`src/rtl/sawtooth_pkg.sv`:
```
// Shared definitions for the sawtooth generator / analyzer pair: freq_select
// thresholds, period classification boundaries and the analyzer state encoding.
package sawtooth_pkg;

    typedef enum logic [1:0] {
        S_IDLE  = 2'd0,
        S_SYNC  = 2'd1,
        S_TRACK = 2'd2
    } state_e;

    localparam int NUM_CODES = 8;

    // Generator step thresholds per freq_select code; one ramp lasts 256*(threshold+1) clocks.
    localparam int unsigned FREQ_THRESH [NUM_CODES] = '{390, 195, 130, 98, 65, 49, 32, 24};

    // Midpoints between neighbouring nominal periods, largest (code 0) first.
    localparam int unsigned PERIOD_BOUND [NUM_CODES-1] = '{75136, 41856, 29440, 21120, 14848, 10624, 7424};

    localparam int unsigned PERIOD_VALID_MIN = 3200;
    localparam int unsigned PERIOD_VALID_MAX = 200192;

endpackage

```
`src/rtl/sawtooth_wave_analyzer_period_classifier.sv`:
```
// Maps a measured ramp period (clk cycles) onto the nearest generator freq_select code.
module period_classifier
    import sawtooth_pkg::*;
#(
    parameter int unsigned CNT_W = 24
) (
    input  logic [CNT_W-1:0] period_i,
    output logic [2:0]       freq_code_o,
    output logic             freq_code_valid_o
);

    logic [63:0] periodWide;

    assign periodWide = 64'(period_i);

    // Walk from the smallest boundary upward so the largest satisfied bound wins.
    always_comb begin
        freq_code_o = 3'd7;
        for (int i = NUM_CODES - 2; i >= 0; i--) begin
            if (periodWide >= 64'(PERIOD_BOUND[i])) begin
                freq_code_o = 3'(i);
            end
        end
    end

    assign freq_code_valid_o = (periodWide >= 64'(PERIOD_VALID_MIN)) &&
                               (periodWide <= 64'(PERIOD_VALID_MAX));

endmodule

```
`src/rtl/sawtooth_wave_analyzer.sv`:
```
// Sawtooth stream analyzer: locks onto ramp wraps, measures period and peak per
// cycle, classifies the period into a freq_select code and flags loss of signal.
module sawtooth_wave_analyzer
    import sawtooth_pkg::*;
#(
    parameter int unsigned CNT_W    = 24,
    parameter int unsigned DROP_MIN = 32,
    parameter int unsigned TIMEOUT  = 250000
) (
    input  logic             clk,
    input  logic             reset,
    input  logic             sample_valid,
    input  logic [7:0]       wave_in,
    output logic [CNT_W-1:0] period_out,
    output logic [7:0]       peak_out,
    output logic [2:0]       freq_code,
    output logic             freq_code_valid,
    output logic             measure_valid,
    output logic             signal_lost
);

    localparam int TMO_W = $clog2(TIMEOUT + 1);

    state_e            state_q, state_d;
    logic [7:0]        prev_q, prev_d;
    logic [7:0]        peakRun_q, peakRun_d;
    logic [CNT_W-1:0]  cnt_q, cnt_d;
    logic [TMO_W-1:0]  tmo_q, tmo_d;
    logic [CNT_W-1:0]  period_q, period_d;
    logic [7:0]        peak_q, peak_d;
    logic [2:0]        code_q, code_d;
    logic              codeValid_q, codeValid_d;
    logic              measValid_q, measValid_d;
    logic              lost_q, lost_d;

    logic [8:0]        dropDiff;
    logic              wrap;
    logic              timeoutHit;
    logic              restart;
    logic              emit;
    logic              lose;
    logic              enterSync;
    logic [2:0]        classCode;
    logic              classValid;

    // A negative 9-bit difference is a rising sample and must never count as a wrap.
    assign dropDiff   = {1'b0, prev_q} - {1'b0, wave_in};
    assign wrap       = sample_valid && !dropDiff[8] && (dropDiff > 9'(DROP_MIN));
    assign timeoutHit = (tmo_q == TMO_W'(TIMEOUT - 1));

    period_classifier #(
        .CNT_W (CNT_W)
    ) uClassifier (
        .period_i          (cnt_q),
        .freq_code_o       (classCode),
        .freq_code_valid_o (classValid)
    );

    always_ff @(posedge clk or posedge reset) begin
        if (reset) begin
            state_q <= S_IDLE;
        end else begin
            state_q <= state_d;
        end
    end

    always_comb begin
        state_d = state_q;
        unique case (state_q)
            S_IDLE:  if (sample_valid) state_d = S_SYNC;
            S_SYNC:  if (wrap) state_d = S_TRACK;
            S_TRACK: if (!wrap && timeoutHit) state_d = S_SYNC;
            default: state_d = S_IDLE;
        endcase
    end

    // A wrap coinciding with a timeout is treated as a wrap.
    always_comb begin
        restart   = 1'b0;
        emit      = 1'b0;
        lose      = 1'b0;
        enterSync = 1'b0;
        unique case (state_q)
            S_IDLE: begin
                enterSync = sample_valid;
            end
            S_SYNC: begin
                restart = wrap;
                lose    = timeoutHit && !wrap;
            end
            S_TRACK: begin
                restart = wrap;
                emit    = wrap;
                lose    = timeoutHit && !wrap;
            end
            default: begin
            end
        endcase
    end

    always_comb begin
        prev_d = sample_valid ? wave_in : prev_q;

        if (restart) begin
            cnt_d = CNT_W'(1);
        end else if (cnt_q == {CNT_W{1'b1}}) begin
            cnt_d = cnt_q;
        end else begin
            cnt_d = cnt_q + CNT_W'(1);
        end

        peakRun_d = peakRun_q;
        if (restart) begin
            peakRun_d = wave_in;
        end else if (sample_valid && !wrap && (wave_in > peakRun_q)) begin
            peakRun_d = wave_in;
        end

        if (state_q == S_IDLE || restart || lose || enterSync) begin
            tmo_d = '0;
        end else begin
            tmo_d = tmo_q + TMO_W'(1);
        end

        period_d    = emit ? cnt_q      : period_q;
        peak_d      = emit ? peakRun_q  : peak_q;
        code_d      = emit ? classCode  : code_q;
        codeValid_d = emit ? classValid : codeValid_q;
        measValid_d = emit;

        lost_d = lost_q;
        if (emit) begin
            lost_d = 1'b0;
        end else if (lose) begin
            lost_d = 1'b1;
        end
    end

    always_ff @(posedge clk or posedge reset) begin
        if (reset) begin
            prev_q      <= '0;
            peakRun_q   <= '0;
            cnt_q       <= '0;
            tmo_q       <= '0;
            period_q    <= '0;
            peak_q      <= '0;
            code_q      <= '0;
            codeValid_q <= 1'b0;
            measValid_q <= 1'b0;
            lost_q      <= 1'b0;
        end else begin
            prev_q      <= prev_d;
            peakRun_q   <= peakRun_d;
            cnt_q       <= cnt_d;
            tmo_q       <= tmo_d;
            period_q    <= period_d;
            peak_q      <= peak_d;
            code_q      <= code_d;
            codeValid_q <= codeValid_d;
            measValid_q <= measValid_d;
            lost_q      <= lost_d;
        end
    end

    assign period_out      = period_q;
    assign peak_out        = peak_q;
    assign freq_code       = code_q;
    assign freq_code_valid = codeValid_q;
    assign measure_valid   = measValid_q;
    assign signal_lost     = lost_q;

endmodule

```
`config.mk`:
```
export PLATFORM = asap7
export DESIGN_NAME = sawtooth_wave_analyzer
export DESIGN_NICKNAME = d
export VERILOG_FILES = /design/src/rtl/sawtooth_pkg.sv /design/src/rtl/sawtooth_wave_analyzer_period_classifier.sv /design/src/rtl/sawtooth_wave_analyzer.sv
export SDC_FILE = /design/constraint.sdc
export NUM_CORES = 1
export LEC_CHECK = 0
export BUFFER_PORTS_ARGS = -buffer_cell BUFx2_ASAP7_75t_R
export CELL_PAD_IN_SITES_DETAIL_PLACEMENT = 1
export CELL_PAD_IN_SITES_GLOBAL_PLACEMENT = 2
export CORE_MARGIN = 1.5
export CORE_UTILIZATION = 45
export CORNER = BC
export DETAILED_ROUTE_END_ITERATION = 8
export MAX_ROUTING_LAYER = M5
export PLACE_DENSITY = 0.9
export SETUP_SLACK_MARGIN = 20.0
export SLEW_MARGIN = 20
export SYNTH_ARGS = -nofsm -noshare
export SYNTH_HDL_FRONTEND = slang
export SYNTH_HIERARCHICAL = 1
export SYNTH_MINIMUM_KEEP_SIZE = 0
export SYNTH_SLANG_ARGS = --single-unit
```
`constraint.sdc`:
```
# times in ps, capacitances in fF
create_clock -name clk -period 720 [get_ports clk]
set_input_delay 0 -clock clk [delete_from_list [all_inputs] [get_ports clk]]
set_output_delay 0 -clock clk [all_outputs]
set_load 2 [all_outputs]
```
Yosys cells after proc, flatten, opt, wreduce, memory -nomap -nowiden
Index checks and enable logic that the tools add are counted.
Widths: inputs -> output; s select.
- bits in registers: 98
- output and inout bits: 38
- logic and storage cells: 71
- $add $sub $neg: 3
- $lt $le $gt $ge: 11
- equal/unequal tests: 8
- muxes and demuxes: 22
- reductions and logical operators: 16
- operators by type and width (kind ; number):
    $ge 24x14->1 const B ; 2
    $ge 24x15->1 const B ; 2
    $mux 24 ; 2
    $add 24x1->24 const B ; 1
    $eq 24x24->1 const B ; 1
    $ge 24x12->1 const B ; 1
    $ge 24x13->1 const B ; 1
    $ge 24x16->1 const B ; 1
    $ge 24x17->1 const B ; 1
    $le 24x18->1 const B ; 1
    $add 18x1->18 const B ; 1
    $eq 18x18->1 const B ; 1
    $mux 18 ; 1
    $mux 8 ; 2
    $mux 3 ; 4
    $mux 2 ; 5
    $gt 9x6->1 const B ; 1
    $sub 8x8->9 ; 1
    $gt 8x8->1 ; 1
    $ne 2x2->1 const B ; 4
    $mux 1 ; 7
    $logic_and 1x1->1 ; 6
    $pmux 2 s3 ; 1
    $reduce_bool 2->1 ; 2
    7 further kinds ; 10

Logic depth before layout (Yosys ltp)
Gate-level depths: netlist (run 1).
- depth after elaboration: 10
- depth in mapped cells: 11
- depth with buffers taken out: 8

Cells and area by module
Netlist (run 1), hierarchy kept.
- modules (own cells, without submodules) (module ; times used ; cells an instance ; area each (um^2) ; sequential area each (um^2)):
    sawtooth_wave_analyzer ; 1 ; 502 ; 74.591 ; 37.150
    period_classifier ; 1 ; 59 ; 7.042 ; 0.000

Worst setup path after synthesis (run 1)
Ideal clock, no wire load.
- path kind: flip-flop to flip-flop
- start: reg cnt_q[4]
- end: reg cnt_q[10]
- library setup time: 14.6 ps
- arrival time: 301.8 ps
- data required time: 705.4 ps
- path slack: 403.6 ps
- stages on the path, launching flop included: 10
- clock period less this slack: 316.4 ps
- cell sequence: DFFASRHQNx1 -> OR5x1 -> OR5x1 -> OR4x1 -> OR5x1 -> OR3x1 -> INVx2 -> AND3x4 -> BUFx6f -> AO21x2
- word-level cells in the longest chain between the ends: 3
- ends and longest elaborated chain (element ; line ; RTL):
    start, declared ; sawtooth_wave_analyzer.sv:27 ; logic [CNT_W-1:0] cnt_q, cnt_d;
    start signal, assigned ; sawtooth_wave_analyzer.sv:154 ; cnt_q <= cnt_d;
    $add 24x1->24 ; sawtooth_wave_analyzer.sv:109 ; cnt_d = cnt_q + CNT_W'(1);
    $mux 24 ; sawtooth_wave_analyzer.sv:106 ; end else if (cnt_q == {CNT_W{1'b1}}) begin
    $mux 24 ; sawtooth_wave_analyzer.sv:104 ; if (restart) begin
Several ways; a longest one is shown, not always the timed one. The select of a mux whose other input is x is not followed.
A chain may end at the register's enable or synchronous reset.

Final worst setup path (run 1)
- start: reg prev_q[1]
- end: reg period_q[4], in the netlist period_out[4]
- word-level cells in the longest chain between the ends: 5
- ends and longest elaborated chain (element ; line ; RTL):
    start, declared ; sawtooth_wave_analyzer.sv:25 ; logic [7:0] prev_q, prev_d;
    start signal, assigned ; sawtooth_wave_analyzer.sv:152 ; prev_q <= prev_d;
    $sub 8x8->9 (*) ; sawtooth_wave_analyzer.sv:47 ; assign dropDiff = {1'b0, prev_q} - {1'b0, wave_in};
    branches (longest 2 deep; another with $gt 9x6->1) ; - ;
    $logic_and 1x1->1 (*) ; sawtooth_wave_analyzer.sv:48 ; assign wrap = sample_valid && !dropDiff[8] && (dropDiff > 9'(DROP_MIN));
    $mux 1 (*) ; sawtooth_wave_analyzer.sv:83 ; unique case (state_q)
    end signal, assigned ; sawtooth_wave_analyzer.sv:156 ; period_q <= period_d;
    end, declared ; sawtooth_wave_analyzer.sv:29 ; logic [CNT_W-1:0] period_q, period_d;
Every way passes the cells marked *.

==> summary.txt, run 1 <==
Status
  – Result of the run: completed

Timing
  – Final worst path period need: 445 ps
  – Final hold violation count: 0
  – Final worst setup slack: 275 ps
  – Skew final: a little over 4 ps
  – Actual slew at the worst max-slew pin: around 240 ps
  – Peak Freq: around 2200 MHz
  – Fin Setup TNS: 0 ps
  – Final period util: about 62%
  – Endpoints failing setup: 0
  – RSZ-0062 raised after global routing: no
  – Slew headroom: about 25%
  – Final Max Slew Viols: 0
  – WHS: around 2.8 ps

Yosys
  – Top_reg_cell synth: DFFASRHQNx1
  – Combinational family with the most area after synthesis: compound AO/OA/AOI/OAI gates
  – Post-synthesis async set-or-reset flop share: 100%
  – Area leader, netlist: DFFASRHQNx1
  – #FFs+latches synth: a little under 100
  – Average cell area after synthesis: ~0.15 um2
  – Count of different cell masters after synthesis: 42
  – Top-area cell type share of the netlist area: a little under half
  – Cell Area, Synth: between 80 and 90 um2
  – Post-synthesis compound-gate area fraction: roughly a fifth
  – Adder-Cell Fraction of Synth Area: less than 1%
  – Simple-gate area share of the yosys netlist: approximately a fifth
  – Ys Warns: 33
  – XOR/XNOR Fraction of Synth Area: under 10%
  – Top area cells in the synthesized netlist: DFFASRHQNx1 (46%), OA21x2 (7.4%), OR2x2 (6.0%)
  – Seq/Total Area, Yosys: between 40% and 50%
  – Post-Synthesis Cells: ~560

Worst setup path
  – Worst R2R End: period_out[4]
  – Critical Path End Type: flop
  – CP max stage cell: OR3x1
  – WS Path Type: reg -> reg
  – Reg2reg path depth: 8
  – Worst r2r src: prev_q[1]
  – Flop2flop setup slack: about 270 ps
  – CP bufs+invs: 1
  – Slowest stage delay, CP: about 93 ps
  – Critical path required time: between 700 and 800 ps
  – Worst-path cell chain: OA211x2 -> OR4x1 -> AO32x1 -> XNOR2x2 -> AOI221x1 -> OR3x1 -> INVx2 -> OA21x2
  – Top cell family by delay on the critical path: simple AND/OR/NAND/NOR gates
  – CP startpoint kind: flop
  – Arrival @ worst endpoint: 483 ps
  – Crit path max fanout: 38

Hold path
  – Hold Path End: peakRun_q[0]
  – Hold Crit Start: wave_in[0]
  – Worst min path class: in -> reg
  – Hold path depth: 5

Cells and area
  – P&R area growth vs syn: 15.4%
  – Fin util: ~53%
  – Final cell count without fillers: about 830
  – Share of layout cells above drive strength 1: about two fifths
  – Post-layout nets: 736
  – Antenna Cells: 0

Global routing
  – GRT Overall Usage: 9.49%
  – Gr ovfl total: 0
  – First-pass GRT wire length: approximately 2.6 mm
  – Largest net degree at the start of global routing: 76
  – Vias in the first global route: ~5400

Power and ir drop
  – Static Leak: approximately 49 nW
  – Net Sw Frac: 34.5%
  – Power per cell area: ~6500 nW/um2
  – Pint: about 400 uW
  – Maximum vdd drop: 1.45 mV
  – Sequential share of power: approximately 41%
  – P_sw: about 210 uW
  – Comb power frac: between 30% and 40%
  – Clock group share of total power: roughly 21%

Floorplanning
  – CORE AREA: 178 um2
  – IO Pins: between 40 and 50
  – Initial Util: 45.9%
  – DIE HEIGHT: about 16 um
  – Die X: ~16 um
  – Die area: 271 um2
  – Std-Cell Rows: 49

Clock network
  – Postcts setup bufs: 0
  – CTS tree: built
  – Cts repair resizes: 0
  – CTS root buf: BUFx4
  – CTS Buf Count: 9
  – Sink Count: 98
  – CTS Buffer Depth: 2
  – Clock Latency Late Sink: between 50 and 60 ps
  – Clock slew at reported path FFs: 22 ps
  – H-tree levels: 3

Placed design
  – Dpl cells: around 800
  – PortBufs: 48
  – Placer Congestion: between 0.6 and 0.7
  – Setup slack at placement: approximately 280 ps
  – Hpwl dp: between 1 and 1.5 mm

Routing
  – M4 routed WL: ~91 um
  – M3 wire length: between 700 and 800 um
  – DRT Pass-1 Iters: 4
  – Final ANT Viol Nets: 0
  – Routed length per instance: about 1.9 um
  – Total Routed Length: about 1.6 mm
  – Via Count: ~5500
  – Avg Vias per Cell: 6.63
  – Final routed DRC violation total: 0
  – M2 Routed Length: 663 um
  – Initial drt markers: roughly 140

Job
  – Max cap viols: 0
[worst reg2reg max path: stages (launching register included)]
cell and delay [ps]:
DFFASRHQNx1 59, OA211x2 31, OR4x1 37, AO32x1 27, XNOR2x2 21, AOI221x1 24, OR3x1 94, INVx2 97
OA21x2 43
[final cells by class]
| type | instances | area, um2 |
|---|---|---|
| Fill cell | 1229 | 83.7 |
| Multi-Input combinational cell | 355 | 38.6 |
| Sequential cell | 98 | 37.1 |
| Timing Repair Buffer | 79 | 5.77 |
| Tie cell | 98 | 4.29 |
| Inverter | 84 | 3.72 |
| Tap cell | 98 | 2.86 |
| Clock buffer | 11 | 1.39 |
| Clock inverter | 5 | 0.423 |
[synthesized netlist by cell type, drive strengths merged, types with 2 or more instances]
cell type / count
AO32: 8
MAJ: 5
OR4: 12
OR2: 56
INV: 84
XNOR2: 20
OR5: 5
OR3: 24
OAI21: 11
AO22: 6
AOI221: 2
AND4: 10
AND5: 2
AO211: 6
NAND2: 27
NOR3: 4
XOR2: 7
AO21: 35
AND3: 18
OA211: 11
AOI21: 2
DFFASRHQN: 98
NAND3: 2
NOR2: 8
OA21: 59
AOI211: 2
BUF: 23
AND2: 7
AO31: 2
[through the flow]
| stage | power, mW | area (um2) |
|---|---|---|
| finish | 0.612 | 94.2 |
| floorplan | 0.436 | 85.9 |
| detailed placement | 0.489 | 90.2 |
| global route | 0.636 | 94.2 |
| global placement | 0.485 | 90.2 |
| CTS | 0.617 | 94.2 |
[layer usage]
layer / vias to the layer above / part of all wire (%) / GRT usage, %
M3: 209 / 50 / 14.5
M1: 2128 / - / -
M6: 0 / 0 / -
M2: 3116 / 42 / 17.5
M5: 0 / 2.5 / 2.09
M7: - / 0 / -
M4: 33 / 5.8 / 1.52
[flip-flops by register name, indices dropped and copies added (netlist names)]
name / cells
freq_code_valid: 1
cnt_q: 24
state_q: 2
prev_q: 8
peak_out: 8
tmo_q: 18
signal_lost: 1
freq_code: 3
peakRun_q: 8
measure_valid: 1
period_out: 24
[cell usage in the layout, fill, tap and decap left out, types with 11 or more instances in the layout]
cell         instances
INVx1               81
AND3x1              17
OA211x2             11
OR3x1               24
OR2x2               56
BUFx2               78
OA21x2              59
TIEHIx1             98
OAI21x1             11
NAND2x1             27
OR4x1               11
XNOR2x2             20
AO21x1              25
DFFASRHQNx1         98
[power by group through the flow]
stage	Combinational [mW]	Sequential [mW]	Clock (mW)
after floorplan	0.183	0.252	0
after global placement	0.231	0.254	0
after detailed placement	0.234	0.256	0
after CTS	0.239	0.250	0.128
after global routing	0.250	0.253	0.133
final	0.237	0.250	0.125
[cell families after synthesis]
family | after synthesis
simple gates | 175
compound gates | 148
buf+inv | 107
flops | 98
xor+xnor | 27
fa+ha+maj | 5
other cells | 1
[worst max path at each step]
stage          slack [ps]  cells after the start       from            end
2_1_floorplan         404                      9   cnt_q[4]      cnt_q[10]
3_3_place_gp          291                      8  prev_q[1]  period_out[3]
3_5_place_dp          283                      8  prev_q[1]  period_out[6]
4_1_cts               279                      8  prev_q[1]  period_out[6]
5_1_grt               255                      8  prev_q[1]  period_out[4]
6_report              275                      8  prev_q[1]  period_out[4]
[repair_timing]
action,CTS,global route
hold buffers,30,0
hold endpoints to repair,40,0
setup endpoints to repair,0,0
Note: power is estimated with default switching activity, not from simulation.
==> inputs of run 2 (changes only) <==
ABC_AREA = 1   (was unset)
CORE_UTILIZATION = 42   (was 45)
PLACE_DENSITY = 0.86   (was 0.9)
clock period = 410 ps   (was 720 ps; I/O delays follow)
==> summary.txt, run 2 <==
Yosys
  – Count of different cell masters after synthesis: 39 (-7.1%)
  – Top area cells in the synthesized netlist: DFFASRHQNx1 (38%), OAI21x1 (11%), NAND2x1 (8.1%)
  – #FFs+latches synth: 98 (unchanged)
  – Post-Synthesis Cells: 699 (+25%)
  – Most common cell in the synthesized netlist: INVx1
  – Post-synthesis async set-or-reset flop share: 100% (unchanged)
  – Seq/Total Area, Yosys: 38.3% (-7.2 points)
  – Top_reg_cell synth: DFFASRHQNx1
  – Average cell area after synthesis: 0.139 um2 (-4.5%)
  – Top-area cell type share of the netlist area: 38.3% (-7.2 points)
  – Ys Warns: 33 (unchanged)
  – Cell Area, Synth: 97.1 um2 (+19%)
  – Area leader, netlist: DFFASRHQNx1
  – Synth cell count leaders: INVx1 (121), DFFASRHQNx1 (98), NAND2x1 (90), OAI21x1 (90), NOR2x1 (55)

Cells and area
  – Post-layout nets: 879 (+19%)
  – Most common cell after layout, fill and taps aside: INVx1
  – Share of layout cells above drive strength 1: 24.9% (-14 points)
  – Most frequent cells in the layout: INVx1 (120), DFFASRHQNx1 (98), TIEHIx1 (98)
  – Antenna Cells: 0 (unchanged)
  – P&R area growth vs syn: 13.2%

Placed design
  – Setup slack at placement: 77.1 ps (-206 ps)
  – Hpwl dp: 1.30 mm (+16%)
  – PortBufs: 48 (unchanged)
  – Placer Congestion: 0.580 (-4.9%)

Routing
  – M4 routed WL: 81 um (-11%)
  – Initial drt markers: 87 (-37%)
  – M3 wire length: 956 um (+22%)
  – Routed length per instance: 1.79 um (-6.2%)
  – Final ANT Viol Nets: 0 (unchanged)
  – Final routed DRC violation total: 0 (unchanged)
  – Via Count: 6081 (+11%)
  – Avg Vias per Cell: 6.19 (-6.6%)
  – Total Routed Length: 1.76 mm (+11%)
  – M2 Routed Length: 687 um (+3.6%)
  – DRT Pass-1 Iters: 3 (-1)

Timing
  – Fin Setup TNS: 0 ps (unchanged)
  – Skew final: 4.62 ps (+0.591 ps)
  – Final period util: 81.2% (+19 points)
  – Final Max Slew Viols: 0 (unchanged)
  – Final hold violation count: 0 (unchanged)
  – Endpoints failing setup: 0 (unchanged)
  – Slew headroom: 42.3% (+17 points)
  – Final worst setup slack: 76.9 ps (-198 ps)
  – Peak Freq: 3000 MHz (+34%)
  – WHS: 3.33 ps (+0.536 ps)
  – Final worst path period need: 333 ps (-112 ps)
  – Actual slew at the worst max-slew pin: 185 ps (-54.3 ps)
  – RSZ-0062 raised after global routing: no

Floorplanning
  – Die X: 18.2 um (+11%)
  – Initial Util: 43.1% (-2.8 points)
  – IO Pins: 49 (unchanged)
  – DIE HEIGHT: 18.2 um (+11%)
  – Std-Cell Rows: 55 (+12%)
  – CORE AREA: 225 um2 (+27%)
  – Die area: 331 um2 (+22%)

Worst setup path
  – Reg2reg path depth: 12 (+4)
  – Critical Path End Type: flop
  – Critical path required time: 447 ps (-311 ps)
  – WS Path Type: reg -> reg
  – CP startpoint kind: flop
  – Arrival @ worst endpoint: 370 ps (-113 ps)
  – Crit path max fanout: 15 (-61%)

Power and ir drop
  – Static Leak: 56.1 nW (+14%)
  – Power per cell area: 9570 nW/um2 (+47%)
  – Net Sw Frac: 41.9% (+7.4 points)
  – Maximum vdd drop: 2.32 mV (+60%)
  – Clock group share of total power: 20.3% (-0.2 points)
  – Pint: 611 uW (+53%)
  – Design Power: 1.05 mW (+72%)
  – Comb power frac: 40.7% (+2.0 points)
  – P_sw: 440 uW (+110%)
  – Sequential share of power: 39.1% (-1.7 points)

Clock network
  – Clock Latency Late Sink: 51 ps (about the same)
  – Clock slew at reported path FFs: 22 ps (about the same)
  – CTS Buffer Depth: 2 (unchanged)
  – CTS tree: built
  – Sink Count: 98 (unchanged)
  – CTS root buf: BUFx4
  – Postcts setup bufs: 0 (unchanged)
  – CTS Buf Count: 9 (unchanged)
  – H-tree levels: 3 (unchanged)

Global routing
  – First-pass GRT wire length: 2.99 mm (+15%)
  – Gr ovfl total: 0 (unchanged)
  – Vias in the first global route: 6208 (+16%)
  – Largest net degree at the start of global routing: 51 (-33%)
  – GRT Overall Usage: 8.83% (-0.66 points)

Hold path
  – Worst min path class: in -> reg
  – Hold path depth: 6 (+1)

Job
  – Max cap viols: 0 (unchanged)

Status
  – Result of the run: completed
-- run 2: changes by cell type after synthesis, sizes merged, moves of 40 or more --
cell | before | now
NAND2 | 27 | 117
OAI21 | 11 | 90
NOR2 | 8 | 66
OA21 | 59 | 5
OR2 | 56 | 4
INV | 84 | 124
-- run 2: worst paths after layout --
path / startpoint / to / slack [ps]
worst min-delay path: wave_in[7] / peakRun_q[7] / 3
worst max register to register: prev_q[1] / signal_lost / 77
worst min register to register: freq_code[1] / freq_code[1] / 38
max in group asynchronous: reset / period_out[18] / 286
worst max-delay path: prev_q[1] / signal_lost / 77
min in group asynchronous: reset / prev_q[6] / 6
-- run 2: power by group through the flow --
stage / sequential (mW) / clock (mW) / combinational [mW]
global placement: 0.420 / 0 / 0.411
finish: 0.411 / 0.213 / 0.428
floorplan: 0.410 / 0 / 0.364
CTS: 0.412 / 0.218 / 0.431
global route: 0.417 / 0.227 / 0.451
detailed placement: 0.421 / 0 / 0.417
-- run 2: kinds of logic after synthesis --
kind of cell / after synthesis / synth area share (%)
buf+inv: 156 / 9.14
flops: 98 / 38.3
fa+ha+maj: 1 / 0.135
compound gates: 137 / 16.1
simple gates: 262 / 29.0
xor+xnor: 44 / 7.28
other cells: 1 / 0.0450
-- run 2: area by class of cell --
| class | instances | area (um2) |
|---|---|---|
| clock buffer | 11 | 1.27 |
| clock inverter | 5 | 0.452 |
| fill | 1518 | 115 |
| inverter | 124 | 5.50 |
| multi-input combinational | 444 | 51.0 |
| sequential | 98 | 37.1 |
| tap | 110 | 3.21 |
| tie | 98 | 4.29 |
| timing repair buffer | 93 | 7.00 |
-- run 2: worst max-delay path: stages (launching register included) --
cell	delay, ps
DFFASRHQNx1	61
NOR2x2	17
NOR2x2	13
AOI21x1	22
AOI21x1	11
XOR2x2	23
INVx1	8
NOR2x1	9
OAI21x1	36
NOR2x2	43
BUFx3	43
INVx1	13
AO21x1	15
-- run 2: per-layer routing --
layer / up-vias / part of all wire (%) / global-route usage [%]
M1: 2415 / - / -
M2: 3469 / 39 / 14.8
M3: 160 / 54 / 15.0
M4: 37 / 4.6 / 1.63
M5: 0 / 1.9 / 1.18
M6: 0 / 0 / -
M7: - / 0 / -
-- run 2: stage by stage --
step | util [%] | area (um2) | instances
final | 48.8 | 110 | 983
after global routing | 48.8 | 110 | 983
after CTS | 48.8 | 110 | 983
after detailed placement | 46.8 | 105 | 929
after global placement | 46.8 | 105 | 929
after floorplan | - | 101 | 796
-- run 2: timing repair --
| action | in CTS | in global routing |
|---|---|---|
| hold buffers | 38 | 0 |
| resized for setup | 0 | 0 |
| hold endpoints to repair | 64 | 0 |
==> inputs of run 3 (changes only) <==
ABC_AREA = 0   (was 1)
PLACE_DENSITY = 0.85   (was 0.86)
clock period = 320 ps   (was 410 ps; I/O delays follow)
==> summary.txt, run 3 (same netlist as run 1, synthesis figures left out) <==
Routing
  – Initial drt markers: 158 (+82%)
  – Final routed DRC violation total: 0 (unchanged)
  – Via Count: 5723 (-5.9%)
  – Total Routed Length: 1.66 mm (-5.9%)
  – Final ANT Viol Nets: 0 (unchanged)
  – Avg Vias per Cell: 6.68 (+7.9%)
  – DRT Pass-1 Iters: 3 (unchanged)
  – Routed length per instance: 1.93 um (+7.9%)

Timing
  – RSZ-0062 raised after global routing: yes
  – Fin Setup TNS: 0 ps (unchanged)
  – Final worst path period need: 297 ps (-36.5 ps)
  – Final worst setup slack: 23.4 ps (-53.5 ps)
  – Final hold violation count: 0 (unchanged)
  – WHS: 0.760 ps (-2.57 ps)
  – Skew final: 3.83 ps (-0.782 ps)
  – Slew headroom: 59.3% (+17 points)
  – Final period util: 92.7% (+11 points)
  – Endpoints failing setup: 0 (unchanged)
  – Actual slew at the worst max-slew pin: 130 ps (-54.3 ps)
  – Final Max Slew Viols: 0 (unchanged)
  – Peak Freq: 3370 MHz (+12%)

Floorplanning
  – Std-Cell Rows: 51 (-7.3%)
  – CORE AREA: 191 um2 (-15%)
  – Initial Util: 42.7% (-0.38 points)
  – DIE HEIGHT: 16.9 um (-6.9%)
  – Die X: 16.9 um (-6.9%)
  – Die area: 287 um2 (-13%)
  – IO Pins: 49 (unchanged)

Placed design
  – PortBufs: 48 (unchanged)
  – Placer Congestion: 0.605 (+4.3%)
  – Setup slack at placement: 8.74 ps (-68.4 ps)
  – Hpwl dp: 1.14 mm (-13%)

Clock network
  – H-tree levels: 3 (unchanged)
  – CTS root buf: BUFx4
  – CTS tree: built
  – Clock slew at reported path FFs: 23 ps (about the same)
  – Clock Latency Late Sink: 50 ps (about the same)
  – CTS Buffer Depth: 2 (unchanged)
  – Sink Count: 98 (unchanged)
  – CTS Buf Count: 9 (unchanged)

Global routing
  – Vias in the first global route: 5440 (-12%)
  – Largest net degree at the start of global routing: 67 (+31%)
  – GRT Overall Usage: 9.36% (+0.53 points)
  – Gr ovfl total: 0 (unchanged)
  – First-pass GRT wire length: 2.72 mm (-8.8%)

Worst setup path
  – CP startpoint kind: flop
  – Slowest stage delay, CP: 52 ps (-9 ps)
  – CP max stage cell: DFFASRHQNx1
  – WS Path Type: reg -> reg
  – Critical path required time: 357 ps (-90 ps)
  – Arrival @ worst endpoint: 333 ps (-36 ps)
  – Crit path max fanout: 7 (-8)
  – Worst-path cell chain: OR5x1 -> OR5x1 -> OR4x1 -> OR5x1 -> OR3x1 -> INVx2 -> AND3x4 -> AO21x2
  – Critical Path End Type: flop
  – Most used cell, CP: OR5x1

Job
  – Max cap viols: 0 (unchanged)

Cells and area
  – Share of layout cells above drive strength 1: 41.9% (+17 points)
  – P&R area growth vs syn: 18.7%
  – Most frequent cells in the layout: DFFASRHQNx1 (98), TIEHIx1 (98), INVx1 (81)
  – Antenna Cells: 0 (unchanged)
  – Fin util: 50.7% (+1.9 points)
  – Post-layout nets: 761 (-13%)

Power and ir drop
  – Power per cell area: 14400 nW/um2 (+50%)
  – Maximum vdd drop: 3.61 mV (+56%)
  – Static Leak: 52.2 nW (-7.0%)

Hold path
  – Worst min path class: in -> async

Status
  – Result of the run: completed
run 3: cell count changes in the layout (fill, tap and decap cells not counted), moves of 17 or more:
cell     before  now
NOR3x1       21    4
OR3x1         1   21
INVx1       120   81
BUFx3         5   23
NAND2x1      90   27
OA21x2        5   59
XOR2x2       37    7
OR2x2         4   56
NAND2x2      27    0
NOR2x1       55    7
OAI21x1      90   11
run 3: report_power, final:
group | switching (mW) | leakage [nW] | internal [mW]
sequential | 0.0498 | 10.9 | 0.503
clock | 0.159 | 1.35 | 0.116
combinational | 0.270 | 39.9 | 0.297
total | 0.479 | 52.2 | 0.916
run 3: what timing repair did:
action / in CTS / in global routing
setup buffers: 7 / 7
gates cloned: 0 / 1
hold buffers: 30 / 0
hold endpoints to repair: 49 / 0
pin swaps: 0 / 7
setup endpoints to repair: 67 / 22
resized for setup: 8 / 3
run 3: metal layers:
| layer | routed length [um] | vias up | part of all wire [%] | track usage (%) |
|---|---|---|---|---|
| M1 | - | 2180 | - | - |
| M6 | 0 | 0 | 0 | - |
| M2 | 701 | 3293 | 42 | 17.5 |
| M4 | 94 | 34 | 5.7 | 1.33 |
| M5 | 38 | 0 | 2.3 | 1.97 |
| M7 | 0 | - | 0 | - |
| M3 | 822 | 216 | 50 | 14.3 |
run 3: through the flow:
stage | cell area [um2] | power (mW) | std cells
floorplan | 85.9 | 0.982 | 658
global placement | 91.3 | 1.10 | 796
detailed placement | 91.3 | 1.10 | 796
CTS | 96.0 | 1.40 | 849
global route | 96.9 | 1.45 | 857
finish | 96.9 | 1.39 | 857
run 3: layout make-up:
type,instances,area (um2)
fill,1322,94.2
tie,98,4.29
inverter,84,3.76
tap,102,2.97
timing repair buffer,103,7.99
multi-input combinational,356,39.0
clock buffer,13,1.47
sequential,98,37.1
clock inverter,3,0.262
run 3: worst max-delay path, delay by kind of cell, from the launching register on:
family | cells | cell delay, ps
simple gates | 6 | 199
compound gates | 1 | 14
buf+inv | 1 | 14
flops | 1 | 52
run 3: path summary, 6_finish.rpt:
kind	startpoint	end	slack, ps	cells past startpoint
worst max-delay path	cnt_q[1]	cnt_q[12]	23	8
worst min-delay path	reset	period_out[2]	0.8	6
max in group asynchronous	reset	period_out[14]	272	6
min in group clk	wave_in[0]	peakRun_q[0]	3	5
worst max register to register	cnt_q[1]	cnt_q[12]	23	8
worst min register to register	peak_out[2]	peak_out[2]	49	2
